===== config.mk =====
export PLATFORM = asap7
export DESIGN_NAME = axi_crossbar_mst_wr_router
export DESIGN_NICKNAME = d
export VERILOG_FILES = /design/src/rtl/axi_crossbar_mst_wr_router.sv
export SDC_FILE = /design/constraint.sdc
export NUM_CORES = 1
export LEC_CHECK = 0
export ABC_CLOCK_PERIOD_IN_PS = 470
export BUFFER_PORTS_ARGS = -buffer_cell BUFx2_ASAP7_75t_R
export CORE_MARGIN = 1.5
export CORE_UTILIZATION = 40
export CORNER = TC
export DETAILED_ROUTE_END_ITERATION = 6
export GPL_TIMING_DRIVEN = 0
export PLACE_DENSITY = 0.92
export SETUP_SLACK_MARGIN = 10.0
export SLEW_MARGIN = 20
export SYNTH_ARGS = -nofsm -noshare
export SYNTH_HDL_FRONTEND = slang
export SYNTH_SLANG_ARGS = --single-unit

===== constraint.sdc =====
# times in ps, capacitances in fF
create_clock -name i_aclk -period 470 [get_ports i_aclk]
set_input_delay 23.5 -clock i_aclk [delete_from_list [all_inputs] [get_ports i_aclk]]
set_output_delay 23.5 -clock i_aclk [all_outputs]
set_load 10 [all_outputs]

===== src/rtl/axi_crossbar_mst_wr_router.sv =====
// Master-side write router: decodes AW to a slave port, steers W beats in AW order
// and returns B in W-completion order; unmapped bursts are sunk and answered with DECERR.
module axi_crossbar_mst_wr_router #(
  parameter int AXI_ADDR_W      = 32,
  parameter int AXI_ID_W        = 4,
  parameter int AWCH_W          = 53,
  parameter int WCH_W           = 47,
  parameter int BCH_W           = 12,
  parameter int NUM_SLV         = 4,
  parameter int SEL_W           = 2,
  parameter int MST_OSTDREQ_NUM = 4
) (
  input  logic                     i_aclk,
  input  logic                     i_aresetn,
  input  logic                     m_awvalid,
  output logic                     m_awready,
  input  logic [AWCH_W-1:0]        m_awch,
  input  logic                     m_wvalid,
  output logic                     m_wready,
  input  logic                     m_wlast,
  input  logic [WCH_W-1:0]         m_wch,
  output logic                     m_bvalid,
  input  logic                     m_bready,
  output logic [BCH_W-1:0]         m_bch,
  output logic [NUM_SLV-1:0]       s_awvalid,
  input  logic [NUM_SLV-1:0]       s_awready,
  output logic [AWCH_W-1:0]        s_awch,
  output logic [NUM_SLV-1:0]       s_wvalid,
  input  logic [NUM_SLV-1:0]       s_wready,
  output logic                     s_wlast,
  output logic [WCH_W-1:0]         s_wch,
  input  logic [NUM_SLV-1:0]       s_bvalid,
  output logic [NUM_SLV-1:0]       s_bready,
  input  logic [NUM_SLV*BCH_W-1:0] s_bch
);

  localparam int PTR_W = $clog2(MST_OSTDREQ_NUM);
  localparam logic [PTR_W:0] PTR_ONE  = (PTR_W+1)'(1);
  localparam logic [PTR_W:0] OSTD_MAX = (PTR_W+1)'(MST_OSTDREQ_NUM);

  typedef struct packed {
    logic             decerr;
    logic [SEL_W-1:0] idx;
  } wq_entry_t;

  typedef struct packed {
    logic                decerr;
    logic [SEL_W-1:0]    idx;
    logic [AXI_ID_W-1:0] id;
  } bq_entry_t;

  wq_entry_t        wq_mem_q [MST_OSTDREQ_NUM];
  bq_entry_t        bq_mem_q [MST_OSTDREQ_NUM];
  logic [PTR_W:0]   wq_wptr_q, wq_wptr_d, wq_rptr_q, wq_rptr_d;
  logic [PTR_W:0]   bq_wptr_q, bq_wptr_d, bq_rptr_q, bq_rptr_d;
  logic [PTR_W:0]   ostd_cnt_q, ostd_cnt_d;

  logic             wq_full, wq_empty, bq_full, bq_empty;
  logic [SEL_W-1:0] aw_idx;
  logic             aw_decerr, can_aw, sel_awready, sel_wready, sel_bvalid;
  logic [BCH_W-1:0] sel_bch;
  logic             aw_hs, w_last_hs, b_hs;
  wq_entry_t        wq_head, wq_push;
  bq_entry_t        bq_head, bq_push;

  assign s_awch  = m_awch;
  assign s_wch   = m_wch;
  assign s_wlast = m_wlast;

  assign aw_idx    = m_awch[AXI_ADDR_W-1 -: SEL_W];
  assign aw_decerr = ({1'b0, aw_idx} >= (SEL_W+1)'(NUM_SLV));

  assign wq_empty = (wq_wptr_q == wq_rptr_q);
  assign wq_full  = (wq_wptr_q[PTR_W-1:0] == wq_rptr_q[PTR_W-1:0]) &&
                    (wq_wptr_q[PTR_W] != wq_rptr_q[PTR_W]);
  assign bq_empty = (bq_wptr_q == bq_rptr_q);
  assign bq_full  = (bq_wptr_q[PTR_W-1:0] == bq_rptr_q[PTR_W-1:0]) &&
                    (bq_wptr_q[PTR_W] != bq_rptr_q[PTR_W]);

  assign wq_head = wq_mem_q[wq_rptr_q[PTR_W-1:0]];
  assign bq_head = bq_mem_q[bq_rptr_q[PTR_W-1:0]];

  // NOTE: every output of this block gets a default first, so no path can infer a latch.
  always_comb begin
    // Reset gates acceptance so no AW handshake can slip through while FIFOs are being cleared.
    can_aw      = i_aresetn & ~wq_full & (ostd_cnt_q < OSTD_MAX);
    sel_awready = 1'b0;
    sel_wready  = 1'b0;
    sel_bvalid  = 1'b0;
    sel_bch     = '0;
    s_awvalid   = '0;
    s_wvalid    = '0;
    s_bready    = '0;
    for (int k = 0; k < NUM_SLV; k++) begin
      if (!aw_decerr && aw_idx == SEL_W'(k)) begin
        s_awvalid[k] = m_awvalid & can_aw;
        sel_awready  = s_awready[k];
      end
      if (!wq_empty && !wq_head.decerr && wq_head.idx == SEL_W'(k)) begin
        s_wvalid[k] = m_wvalid;
        sel_wready  = s_wready[k];
      end
      if (!bq_empty && !bq_head.decerr && bq_head.idx == SEL_W'(k)) begin
        s_bready[k] = m_bready;
        sel_bvalid  = s_bvalid[k];
        sel_bch     = s_bch[k*BCH_W +: BCH_W];
      end
    end
    m_awready = can_aw & (aw_decerr | sel_awready);
    m_wready  = ~wq_empty & (wq_head.decerr | sel_wready);
    m_bvalid  = ~bq_empty & (bq_head.decerr | sel_bvalid);
    if (bq_empty)            m_bch = '0;
    else if (bq_head.decerr) m_bch = BCH_W'({2'b11, bq_head.id});
    else                     m_bch = sel_bch;
  end

  always_comb begin
    aw_hs     = m_awvalid & m_awready;
    w_last_hs = m_wvalid & m_wready & m_wlast;
    b_hs      = m_bvalid & m_bready;

    wq_push.decerr = aw_decerr;
    wq_push.idx    = aw_idx;
    bq_push.decerr = wq_head.decerr;
    bq_push.idx    = wq_head.idx;
    bq_push.id     = m_wch[AXI_ID_W-1:0];

    wq_wptr_d  = aw_hs     ? wq_wptr_q + PTR_ONE : wq_wptr_q;
    wq_rptr_d  = w_last_hs ? wq_rptr_q + PTR_ONE : wq_rptr_q;
    bq_wptr_d  = w_last_hs ? bq_wptr_q + PTR_ONE : bq_wptr_q;
    bq_rptr_d  = b_hs      ? bq_rptr_q + PTR_ONE : bq_rptr_q;

    ostd_cnt_d = ostd_cnt_q;
    if (aw_hs && !b_hs)      ostd_cnt_d = ostd_cnt_q + PTR_ONE;
    else if (!aw_hs && b_hs) ostd_cnt_d = ostd_cnt_q - PTR_ONE;
  end

  // NOTE: storage arrays carry no reset; the pointers alone decide which entries are valid.
  always_ff @(posedge i_aclk) begin
    if (aw_hs)     wq_mem_q[wq_wptr_q[PTR_W-1:0]] <= wq_push;
    if (w_last_hs) bq_mem_q[bq_wptr_q[PTR_W-1:0]] <= bq_push;
  end

  // NOTE: state flops use non-blocking assignments so each one samples pre-edge values.
  always_ff @(posedge i_aclk or negedge i_aresetn) begin
    if (!i_aresetn) begin
      wq_wptr_q  <= '0;
      wq_rptr_q  <= '0;
      bq_wptr_q  <= '0;
      bq_rptr_q  <= '0;
      ostd_cnt_q <= '0;
    end else begin
      wq_wptr_q  <= wq_wptr_d;
      wq_rptr_q  <= wq_rptr_d;
      bq_wptr_q  <= bq_wptr_d;
      bq_rptr_q  <= bq_rptr_d;
      ostd_cnt_q <= ostd_cnt_d;
    end
  end

  // Entries in wq plus bq never exceed the outstanding cap, so bq cannot overflow.
  bq_no_overflow: assert property (@(posedge i_aclk) disable iff (!i_aresetn)
    !(w_last_hs && bq_full))
    else $error("bq push while full");

endmodule


# ---- Word-level counts from Yosys, hierarchy flattened
# Memory sizes are Yosys's and may differ from the RTL's.
# Index checks and enable logic that the tools add are counted.
dict set report op_classes {
  addsub 6
  magnitude_cmp 1
  n_bitwise 15
  eq_ne 13
  reduce_logical 23
  n_mux 36
}
# op count
set ops {}
lappend ops {{2-to-1 mux 12 bit} 6}
lappend ops {{2-to-1 mux 1 bit} 28}
lappend ops {{adder 3 x 1 -> 3 bit, second input constant} 5}
lappend ops {{logical AND 1 bit} 13}
lappend ops {{equality test 2 bit, second input constant} 6}
lappend ops {{bitwise AND 1 bit} 10}
lappend ops {{equality test 2 x 1 -> 1 bit, second input constant} 3}
lappend ops {{equality test 3 bit} 2}
lappend ops {{zero test 2 bit} 3}
lappend ops {{2-to-1 mux 3 bit} 2}
lappend ops {{zero test 1 bit} 5}
lappend ops {{less-than comparator 3 bit, second input constant} 1}
lappend ops {{NOT 1 bit} 3}
lappend ops {{subtractor 3 x 1 -> 3 bit, second input constant} 1}
lappend ops {{equality test 2 bit} 1}
lappend ops {{nonzero test 2 bit} 1}
lappend ops {{zero test 1 bit, first input constant} 1}
lappend ops {{inequality test 1 bit} 1}
lappend ops {{bitwise OR 1 bit} 1}
lappend ops {{bitwise OR 1 bit, first input constant} 1}
dict set report totals {
  inputBits 166
  mem_count 2
  out_inout_bits 128
  ff_bits 15
  ramBits 36
}
# memory depth width rd rd_ports_with_merged_regs write_ports line_no
set memory_table {}
lappend memory_table {bq_mem_q 4 7 1 0 1 53} ;# bq_entry_t bq_mem_q [MST_OSTDREQ_NUM];
lappend memory_table {wq_mem_q 4 2 1 0 1 52} ;# wq_entry_t wq_mem_q [MST_OSTDREQ_NUM];

# ---- Logic depth before layout (Yosys ltp)
# Gate-level depths: netlist of run 1.
dict set report logic_depth {
  ltp_word 14
  ltp_mapped 11
  ltp_nobuf 9
}

# ---- Worst setup path before layout of run 1
# OpenSTA, ideal clock, no wires.
dict set report synth_timing {
  path_type {register -> register}
  startpoint {register wq_wptr_q[0]}
  endpoint {register ostd_cnt_q[1]}
  path_stages_with_launch 11
  t_arrival_ps 357.2
  slack_ps 88.3
  setup_ps 24.5
  synth_period_minus_slack_ps 381.7
  n_path_buf 1
  required_ps 445.5
  path_cell_list {DFFASRHQNx1 > XNOR2x1 > AND3x1 > OR5x1 > OR2x2 > BUFx6f > AOI211x1 > INVx1 > FAx1 > OA21x2 > AOI21x1}
}
dict set report synth_between {
  elab_chain_cells 10
}
# item line_no
set synth_lines {}
lappend synth_lines {{from (decl)} 54} ;# logic [PTR_W:0] wq_wptr_q, wq_wptr_d, wq_rptr_q, wq_rptr_d;
lappend synth_lines {{from (signal assigned)} 153} ;# wq_wptr_q <= wq_wptr_d;
lappend synth_lines {{equality test 2 bit (*)} 74} ;# assign wq_full = (wq_wptr_q[PTR_W-1:0] == wq_rptr_q[PTR_W-1:0]) &&
lappend synth_lines {{logical AND 1 bit (*)} 74}
lappend synth_lines {{NOT 1 bit (*)} 86} ;# can_aw = i_aresetn & ~wq_full & (ostd_cnt_q < OSTD_MAX);
lappend synth_lines {{bitwise AND 1 bit (*) (2 in a row)} 86}
lappend synth_lines {{bitwise AND 1 bit (*)} 109} ;# m_awready = can_aw & (aw_decerr | sel_awready);
lappend synth_lines {{bitwise AND 1 bit (*)} 118} ;# aw_hs = m_awvalid & m_awready;
lappend synth_lines {{zero test 1 bit} 135} ;# else if (!aw_hs && b_hs) ostd_cnt_d = ostd_cnt_q - PTR_ONE;
lappend synth_lines {{logical AND 1 bit} 135}
lappend synth_lines {{nonzero test 2 bit (no line)} n/a}
lappend synth_lines {{to (signal assigned)} 157} ;# ostd_cnt_q <= ostd_cnt_d;
lappend synth_lines {{to (decl)} 56} ;# logic [PTR_W:0] ostd_cnt_q, ostd_cnt_d;
# Mark *: on every way between the ends. The rest lies on a longest branch, timed or not.
# A chain may end at the register's enable or synchronous reset.

# ---- Worst setup path in the final report of run 1
dict set report layout_timing {
  startpoint {register bq_rptr_q[0]}
  endpoint {output port m_bch[5]}
}
dict set report layout_between {
  elab_chain_cells 10
}
# item line_no
set layout_lines {}
lappend layout_lines {{from (decl)} 55} ;# logic [PTR_W:0] bq_wptr_q, bq_wptr_d, bq_rptr_q, bq_rptr_d;
lappend layout_lines {{from (signal assigned)} 156} ;# bq_rptr_q <= bq_rptr_d;
lappend layout_lines {{memory (4 x 7 bit) / equality test 3 bit (equally long branches)} n/a}
lappend layout_lines {{zero test 1 bit} 103} ;# if (!bq_empty && !bq_head.decerr && bq_head.idx == SEL_W'(k)) begin
lappend layout_lines {{logical AND 1 bit (2 in a row)} 103}
lappend layout_lines {{2-to-1 mux 12 bit (4 in a row)} 103}
lappend layout_lines {{2-to-1 mux 12 bit} 113} ;# else if (bq_head.decerr) m_bch = BCH_W'({2'b11, bq_head.id});
lappend layout_lines {{2-to-1 mux 12 bit (*)} 112} ;# if (bq_empty) m_bch = '0;
lappend layout_lines {{to (decl)} 24} ;# output logic [BCH_W-1:0] m_bch,
# Marks and branches as above.

==> results.sh, run 1 <==
export IMPL_status="finished clean"
export IMPL_initial_core_util_pct=40.6
export IMPL_cts_setup_buffers=0
export IMPL_fin_area_um2=58.8
export IMPL_drt_pass1_iterations=3
export IMPL_gp_congestion=0.569
export IMPL_clk_path_buf_depth=2
export IMPL_via_per_inst=6.08
export IMPL_mostFrequentLayoutCell="BUFx2"
export IMPL_crit_chain="INVx1 -> OA211x2 -> OR3x1 -> NOR2x1 -> BUFx2 -> AO22x1 -> AO221x1 -> BUFx2"
export IMPL_grt_pass1_wl_mm=2.08
export IMPL_layout_common_cells="BUFx2, INVx1, OA21x2, NAND2x1, DFFHQNx1"
export IMPL_grt_max_degree=16
export IMPL_final_max_slew_viol_count=0
export IMPL_critPathMostFrequentCell="BUFx2"
export IMPL_drc=0
export IMPL_cp_max_fo=10
export IMPL_synth_seq_area_share_pct=25.3
export IMPL_power_density_nw_per_um2=18300
export IMPL_fin_util_pct=58.3
export IMPL_max_stage_delay_ps=86
export IMPL_setup_tns_ps=0
export IMPL_vias=3923
export IMPL_synth_top_area_share_pct=18.9
export IMPL_vdd_drop_max_mv=12.0
export IMPL_die_h_um=13.1
export IMPL_numCtsBuffers=5
export IMPL_clk_latency_ps=51
export IMPL_critPathKind="flip-flop to primary output"
export IMPL_path_clk_slew_ps=31
export IMPL_max_freq_ghz=2.28
export IMPL_setup_slack_ps=30.7
export IMPL_synth_area_per_cell_um2=0.116
export IMPL_arrival_ps=416
export IMPL_drive_above_1_share_pct=68.1
export IMPL_drtAntennaViolNets=0
export IMPL_r2r_setup_slack_ps=56
export IMPL_synthCells=353
export IMPL_skew_ps=4.77
export IMPL_yosysWarnings=1
export IMPL_die_w_um=13.1
export IMPL_wl_per_cell_um=2.09
export IMPL_cts_tree="done"
export IMPL_clockRootBuffer="BUFx2"
export IMPL_tightestPinTransition_ps=68.2
export IMPL_dp_hpwl_mm=1.24
export IMPL_dpl_worst_slack_ps=57.9
export IMPL_syn2layout_area_growth_pct=43.6
export IMPL_cp_start_kind="flip-flop"
export IMPL_grt_use_total_pct=9.13
export IMPL_worstPathRequired_ps=447
export IMPL_cap_violations=0
export IMPL_num_io_pins=294
export IMPL_cts_sinks=31
export IMPL_core_area_um2=101
export IMPL_leakagePower_nw=46.4
export IMPL_first_global_vias=3865
export IMPL_endpoint_kind="primary output"
export IMPL_layoutNonFillerInstCount=645
export IMPL_h_tree_depth=2
export IMPL_cts_resized=0
export IMPL_antenna_cells=0
export IMPL_hold_class="primary input to asynchronous set/reset pin"
export IMPL_setup_viol=0
export IMPL_final_hold_viol_count=0
export IMPL_syn_area_um2=41.0
export IMPL_place_inst=633
export IMPL_nets=737
export IMPL_slowest_stage="DFFASRHQNx1"
export IMPL_period_share_pct=93.5
export IMPL_ys_seq_elements=31
export IMPL_rows=37
export IMPL_path_delay_family="buffers and inverters"
export IMPL_drtIter0Drc=76
export IMPL_fin_crit_ps=439
export IMPL_die_area_um2=172
export IMPL_placed_area_um2=57.7
export IMPL_grt_overflow_total=0
export IMPL_max_slew_margin_rel_pct=78.7
export IMPL_wirelength_mm=1.35
export IMPL_portBuffers=192
export IMPL_rsz0062_at_grt="false"
export IMPL_crit_buf_inv=3
export IMPL_synthDistinctLibCells=36
export IMPL_synth_top_area_cell="BUFx2"
export IMPL_synthTopCellsByArea="BUFx2, DFFASRHQNx1, DFFHQNx1, AO221x1, OA21x2"
==> state kept, by name, summed over array words and instances, names as in the netlist <==
register and cells:
bq_rptr_q 3, wq_mem_q 8, ostd_cnt_q 3, bq_mem_q 8, bq_wptr_q 3, wq_wptr_q 3, wq_rptr_q 3
==> layer usage <==
metal  GRT usage (%)  up-vias  wire (um)
M1                 -     1517          -
M2              17.9     1858        442
M3              16.8      403        576
M4              5.76      141        214
M5              4.60        4        116
M6                 0        0          0
M7                 0        -          0
==> kinds of logic after synthesis <==
| family | Yosys count | share of synthesized area (%) |
|---|---|---|
| XOR/XNOR | 18 | 7.19 |
| flip-flops | 31 | 25.3 |
| buffers and inverters | 144 | 24.6 |
| adder cells (fa/ha/maj) | 1 | 0.498 |
| AND/OR/NAND/NOR | 79 | 17.5 |
| other | 1 | 0.107 |
| AO/OA/AOI/OAI | 79 | 24.8 |
==> cell usage after synthesis <==
library cell,number
AND2x2,13
AND3x1,14
AND4x1,8
AO211x2,4
AO21x1,3
AO21x2,1
AO221x1,13
AO22x1,6
AO32x1,6
AOI211x1,5
AOI21x1,7
BUFx2,106
BUFx3,5
BUFx6f,4
DFFASRHQNx1,15
DFFHQNx1,16
FAx1,1
INVx1,26
INVx2,2
INVx3,1
NAND2x1,16
NAND3x1,1
NOR2x1,11
OA211x2,9
OA21x2,18
OA22x2,3
OAI21x1,4
OR2x2,4
OR3x1,7
OR3x2,1
OR4x1,3
OR5x1,1
TIEHIx1,1
XNOR2x1,4
XNOR2x2,10
XOR2x2,4
==> worst paths after layout <==
check,endpoint,depth (start not counted),start
max,m_bch[5],8,bq_rptr_q[0]
min,wq_wptr_q[0],3,i_aresetn
max reg2reg,ostd_cnt_q[2],10,wq_wptr_q[1]
min reg2reg,ostd_cnt_q[1],1,ostd_cnt_q[1]
max in group asynchronous,wq_rptr_q[0],3,i_aresetn
min in group i_aclk,wq_mem_q[3][0],4,m_awch[30]
==> worst register-to-register path, stage by stage, from the launching register on <==
cell	delay (ps)
DFFASRHQNx1	89
XNOR2x1	36
AND3x1	24
OR5x1	49
OR2x2	27
BUFx6f	21
AOI211x1	30
INVx1	21
FAx1	39
AND4x1	39
AO221x1	22
==> per-stage QoR <==
| stage | hold slack (ps) | power [mW] |
|---|---|---|
| floorplan | 2.34 | 0.884 |
| global placement | 35.3 | 1.02 |
| detailed placement | 36.8 | 1.03 |
| CTS | 7.61 | 1.08 |
| global route | 8.21 | 1.11 |
| finish | 6.16 | 1.08 |
==> what timing repair did <==
action                                 4_1_cts  5_1_grt
setup endpoints to repair                    0        0
endpoints found under the hold margin       22        0
hold buffers                                 4        0
==> power breakdown <==
group	internal (mW)	total, mW	switching (mW)
clock network	0.0276	0.0546	0.0270
logic	0.314	0.848	0.534
registers	0.143	0.176	0.0326
total	0.484	1.08	0.594
==> layout make-up <==
| type | count | area [um^2] |
|---|---|---|
| clock buffers | 7 | 0.744 |
| tie cells | 15 | 0.656 |
| flip-flops and latches | 31 | 10.4 |
| multi-input cells | 177 | 20.5 |
| clock inverters | 1 | 0.0729 |
| repair buffers | 196 | 14.3 |
| inverters | 29 | 1.33 |
| plain buffers | 115 | 8.75 |
| fillers | 563 | 42.0 |
| well taps | 74 | 2.16 |
No activity file was read; power rests on OpenSTA's default activity.
==> run 2: changes to the inputs <==
--- a/config.mk
+++ b/config.mk
@@ -5,14 +5,15 @@
 export SDC_FILE = /design/constraint.sdc
 export NUM_CORES = 1
 export LEC_CHECK = 0
+export ABC_AREA = 1
 export ABC_CLOCK_PERIOD_IN_PS = 470
 export BUFFER_PORTS_ARGS = -buffer_cell BUFx2_ASAP7_75t_R
 export CORE_MARGIN = 1.5
-export CORE_UTILIZATION = 40
+export CORE_UTILIZATION = 42
 export CORNER = TC
 export DETAILED_ROUTE_END_ITERATION = 6
 export GPL_TIMING_DRIVEN = 0
-export PLACE_DENSITY = 0.92
+export PLACE_DENSITY = 0.93
 export SETUP_SLACK_MARGIN = 10.0
 export SLEW_MARGIN = 20
 export SYNTH_ARGS = -nofsm -noshare
==> run 2 against run 1 <==
Compared with the run above: design area increased by 6.2%; count of clock-buffer cells in the layout unchanged; die area grew 3.0%; first-iteration DRC count is 12% higher; core utilization up 2.6 points; synthesized cell count increased by 12%; critical path depth grew 3; worst setup slack improved by 15 ps; worst hold slack lost 0.74 ps.
==> results.sh, run 2 <==
export IMPL_status="finished clean"
export IMPL_final_max_slew_viol_count=0
export IMPL_h_tree_depth=2
export IMPL_placed_area_um2=61.5
export IMPL_nets=777
export IMPL_wl_per_cell_um=2.01
export IMPL_synthArstFlopShare_pct=48.4
export IMPL_clockRootBuffer="BUFx2"
export IMPL_synthDistinctLibCells=33
export IMPL_leakagePower_nw=48.0
export IMPL_layout_common_cells="BUFx2, INVx1, NOR2x1, NAND2x1, DFFHQNx1"
export IMPL_wl_m2_um=417
export IMPL_mostFrequentLayoutCell="BUFx2"
export IMPL_dp_hpwl_mm=1.27
export IMPL_num_io_pins=294
export IMPL_fin_crit_ps=424
export IMPL_fin_util_pct=61.0
export IMPL_path_clk_slew_ps=30
export IMPL_drive_above_1_share_pct=61.4
export IMPL_synthTopCellsByArea="BUFx2, DFFASRHQNx1, DFFHQNx1, NOR2x1, NAND2x1"
export IMPL_wirelength_mm=1.38
export IMPL_die_area_um2=177
export IMPL_cts_tree="done"
export IMPL_drtAntennaViolNets=0
export IMPL_synthSimpleGateAreaFrac_pct=28.2
export IMPL_numCtsBuffers=5
export IMPL_cp_max_fo=10
export IMPL_worstPathRequired_ps=447
export IMPL_grt_pass1_wl_mm=2.09
export IMPL_drtIter0Drc=85
export IMPL_core_area_um2=102
export IMPL_grt_max_degree=16
export IMPL_seqCellArea_um2=10.4
export IMPL_arrival_ps=401
export IMPL_gp_congestion=0.553
export IMPL_synth_area_per_cell_um2=0.113
export IMPL_tightestPinTransition_ps=82.8
export IMPL_syn_area_um2=44.7
export IMPL_setup_tns_ps=0
export IMPL_cts_setup_buffers=0
export IMPL_setup_viol=0
export IMPL_via_per_inst=5.97
export IMPL_rows=37
export IMPL_synth_xor_area_share_pct=7.28
export IMPL_die_h_um=13.3
export IMPL_synth_compound_area_share_pct=16.8
export IMPL_antenna_cells=0
export IMPL_max_freq_ghz=2.36
export IMPL_dpl_worst_slack_ps=60.6
export IMPL_yosys_area_share_adder_pct=0.457
export IMPL_ys_flop_type="DFFHQNx1"
export IMPL_power_density_nw_per_um2=19400
export IMPL_vdd_drop_max_mv=10.5
export IMPL_synth_top_area_cell="BUFx2"
export IMPL_endpoint_kind="primary output"
export IMPL_yosys_top_cells_count="BUFx2, INVx1, NOR2x1"
export IMPL_first_global_vias=4102
export IMPL_timing_hold_ws_ps=5.42
export IMPL_period_share_pct=90.3
export IMPL_final_hold_viol_count=0
export IMPL_grt_use_total_pct=8.89
export IMPL_rsz0062_at_grt="false"
export IMPL_clk_path_buf_depth=2
export IMPL_syn2layout_area_growth_pct=39.8
export IMPL_cts_sinks=31
export IMPL_ys_seq_elements=31
export IMPL_layoutNonFillerInstCount=685
export IMPL_fin_area_um2=62.5
export IMPL_synth_top_area_share_pct=17.9
export IMPL_yosysWarnings=1
export IMPL_drc=0
export IMPL_critPathKind="flip-flop to primary output"
export IMPL_place_inst=675
export IMPL_vias=4091
export IMPL_initial_core_util_pct=43.6
export IMPL_clk_latency_ps=51
export IMPL_die_w_um=13.3
export IMPL_cp_start_kind="flip-flop"
export IMPL_setup_slack_ps=45.6
export IMPL_multiInputGateArea_um2=23.5
export IMPL_synth_comb_area_leader="simple AND/OR/NAND/NOR gates"
export IMPL_synth_seq_area_share_pct=23.2
export IMPL_synth_most_common_cell="BUFx2"
export IMPL_max_slew_margin_rel_pct=74.1
export IMPL_grt_overflow_total=0
export IMPL_skew_ps=4.57
export IMPL_drt_pass1_iterations=4
export IMPL_power_mw=1.21
export IMPL_wl_m4_um=210
export IMPL_hold_class="primary input to flip-flop"
export IMPL_fillers=528
export IMPL_dr_wl_m3_um=595
export IMPL_portBuffers=193
export IMPL_cap_violations=0
export IMPL_synthCells=394
[run 2: repair_timing]
item	in CTS	in global routing
endpoints found under the setup margin	0	0
endpoints found under the hold margin	15	0
gates resized for setup	0	0
hold buffers	2	0
[run 2: area by class of cell]
class / count / share of cell area [%]
buffer: 114 / 13.9
clock buffer: 7 / 1.19
clock inverter: 1 / 0.117
inverter: 43 / 3.29
multi-input combinational: 205 / 37.7
sequential: 31 / 16.6
tap: 74 / 3.45
tie: 15 / 1.05
timing repair buffer: 195 / 22.7
[run 2: cells by family (layout without fill, tap and decap cells)]
group / after synthesis / in the layout
and+or+nand+nor: 120 / 120
adders and majority gates: 1 / 1
DFF: 31 / 31
xor gates and xnor gates: 20 / 20
buffers and inverters: 157 / 360
AOI/OAI and AO/OA: 64 / 64
other: 1 / 15
[run 2: final timing paths]
| path | start | to | slack [ps] | depth (start not counted) |
|---|---|---|---|---|
| setup / recovery | bq_rptr_q[0] | m_bch[6] | 46 | 11 |
| hold / removal | m_awch[30] | wq_mem_q[3][0] | 5 | 2 |
| setup reg to reg | bq_rptr_q[0] | ostd_cnt_q[2] | 54 | 15 |
| hold reg to reg | ostd_cnt_q[0] | ostd_cnt_q[0] | 62 | 1 |
| max in group asynchronous | i_aresetn | bq_rptr_q[0] | 439 | 3 |
| min in group asynchronous | i_aresetn | wq_wptr_q[1] | 7 | 3 |
[run 2: metal layers]
metal  part of all wire (%)  GRT usage [%]  vias to the layer above
M1                        -              -                     1584
M2                       30           16.4                     1932
M3                       43           17.1                      416
M4                       15           5.30                      159
M5                       11           5.13                        0
M6                        0              0                        0
M7                        0              0                        -
[run 2: worst max-delay path, stage by stage (launching register included)]
cell and delay, ps:
DFFASRHQNx1 72, BUFx12f 29, NOR2x2 14, INVx1 12, AOI21x1 14, NOR2x1 21
NAND2x2 25, NOR2x1 22, BUFx2 33, AO32x1 34, AO221x1 31, BUFx2 36
[run 2: power breakdown]
group / switching (mW) / leakage, nW / total [mW] / internal, mW
registers: 0.0352 / 6.38 / 0.183 / 0.147
logic: 0.644 / 40.7 / 0.977 / 0.332
clock network: 0.0273 / 0.964 / 0.0549 / 0.0276
==> run 3: changes to the inputs <==
--- a/config.mk
+++ b/config.mk
@@ -13,6 +13,7 @@
 export CORNER = TC
 export DETAILED_ROUTE_END_ITERATION = 6
 export GPL_TIMING_DRIVEN = 0
+export HOLD_SLACK_MARGIN = 8.0
 export PLACE_DENSITY = 0.93
 export SETUP_SLACK_MARGIN = 10.0
 export SLEW_MARGIN = 20
==> run 3 against run 2 <==
Compared with the run above: core utilization grew 0.28 points; die area is the same; register-to-register slack is essentially flat; clock skew shrank 0.48 ps; critical endpoint unchanged; highest routed layer unchanged.
==> results.sh, run 3 (synthesized netlist as in run 2, its figures left out) <==
export IMPL_nets=781
export IMPL_clockRootBuffer="BUFx2"
export IMPL_core_area_um2=102
export IMPL_wl_m4_um=211
export IMPL_cts_tree="done"
export IMPL_syn2layout_area_growth_pct=40.5
export IMPL_grt_overflow_total=0
export IMPL_dp_hpwl_mm=1.27
export IMPL_dr_wl_m3_um=602
export IMPL_clk_path_buf_depth=2
export IMPL_final_max_slew_viol_count=0
export IMPL_num_io_pins=294
export IMPL_wirelength_mm=1.39
export IMPL_grt_pass1_wl_mm=2.09
export IMPL_arrival_ps=401
export IMPL_mostFrequentLayoutCell="BUFx2"
export IMPL_drc=0
export IMPL_cp_max_fo=10
export IMPL_period_share_pct=90.4
export IMPL_cts_resized=0
export IMPL_grt_use_total_pct=8.91
export IMPL_power_density_nw_per_um2=19400
export IMPL_drive_above_1_share_pct=61.6
export IMPL_setup_viol=0
export IMPL_tightestPinTransition_ps=82.5
export IMPL_skew_ps=4.09
export IMPL_worstPathRequired_ps=447
export IMPL_die_w_um=13.3
export IMPL_antenna_cells=0
export IMPL_vdd_drop_max_mv=10.5
export IMPL_max_freq_ghz=2.35
export IMPL_setup_tns_ps=0
export IMPL_clk_latency_ps=51
export IMPL_gp_congestion=0.553
export IMPL_wl_m2_um=420
export IMPL_die_area_um2=177
export IMPL_fin_util_pct=61.3
export IMPL_hold_class="primary input to flip-flop"
export IMPL_grt_max_degree=16
export IMPL_drtAntennaViolNets=0
export IMPL_via_per_inst=5.98
export IMPL_numCtsBuffers=5
export IMPL_fin_crit_ps=425
export IMPL_status="finished clean"
export IMPL_cap_violations=0
export IMPL_final_hold_viol_count=0
export IMPL_wl_per_cell_um=2.01
export IMPL_max_slew_margin_rel_pct=74.2
export IMPL_leakagePower_nw=48.3
export IMPL_first_global_vias=4126
export IMPL_fillers=521
export IMPL_critPathKind="flip-flop to primary output"
export IMPL_rows=37
export IMPL_endpoint_kind="primary output"
export IMPL_die_h_um=13.3
export IMPL_cts_sinks=31
export IMPL_rsz0062_at_grt="false"
export IMPL_drt_pass1_iterations=4
export IMPL_drtIter0Drc=73
export IMPL_h_tree_depth=2
export IMPL_initial_core_util_pct=43.6
export IMPL_layout_common_cells="BUFx2, INVx1, NOR2x1, NAND2x1, DFFHQNx1"
export IMPL_portBuffers=193
export IMPL_cts_setup_buffers=0
export IMPL_cp_start_kind="flip-flop"
export IMPL_path_clk_slew_ps=31
export IMPL_vias=4123
-- run 3: metrics by stage --
step	hold slack [ps]	cells	instance area [um^2]	power, mW	worst slack, ps
after floorplan	2.34	408	45.3	1.01	69.1
after global placement	33.6	675	61.5	1.15	70.0
after detailed placement	34.4	675	61.5	1.17	60.6
after CTS	8.57	688	62.7	1.22	43.3
after global routing	14.4	689	62.8	1.25	25.3
final	17.0	689	62.8	1.21	45.3
-- run 3: cell type report --
class	instances	area [um^2]	share of cell area [%]
Tap cell	74	2.16	3.44
Timing Repair Buffer	199	14.5	23.1
Inverter	43	2.06	3.27
Clock buffer	7	0.744	1.18
Multi-Input combinational cell	205	23.5	37.5
Tie cell	15	0.656	1.05
Clock inverter	1	0.0729	0.116
Sequential cell	31	10.4	16.5
Buffer	114	8.69	13.8
-- run 3: critical path, cell delays in order (launching register included) --
cell and delay [ps]:
DFFASRHQNx1 72, BUFx12f 30, NOR2x2 14, INVx1 12, AOI21x1 14, NOR2x1 21
NAND2x2 25, NOR2x1 22, BUFx2 33, AO32x1 35, AO221x1 31, BUFx2 36
-- run 3: timing repair --
action                                  in CTS  in global routing
endpoints found under the setup margin       0                  0
endpoints found under the hold margin       23                  1
hold buffers                                 5                  1
-- run 3: layer usage --
layer | vias up | part of all wire [%] | GRT usage [%]
M7 | - | 0 | 0
M6 | 0 | 0 | 0
M5 | 0 | 11 | 5.13
M4 | 160 | 15 | 5.37
M3 | 412 | 43 | 17.2
M2 | 1960 | 30 | 16.4
M1 | 1591 | - | -
-- run 3: power by group --
group	total (mW)	internal, mW	switching (mW)
registers	0.183	0.147	0.0352
logic	0.977	0.333	0.645
clock network	0.0550	0.0276	0.0273
total	1.21	0.508	0.707
-- run 3: final timing paths --
check / startpoint / depth (start not counted) / slack (ps) / end
min in group asynchronous: i_aresetn / 4 / 23 / wq_wptr_q[1]
max in group asynchronous: i_aresetn / 4 / 421 / bq_rptr_q[1]
hold reg to reg: ostd_cnt_q[0] / 1 / 63 / ostd_cnt_q[0]
setup / recovery: bq_rptr_q[0] / 11 / 45 / m_bch[6]
setup reg to reg: bq_rptr_q[0] / 15 / 55 / ostd_cnt_q[2]
hold / removal: m_bready / 4 / 17 / ostd_cnt_q[2]
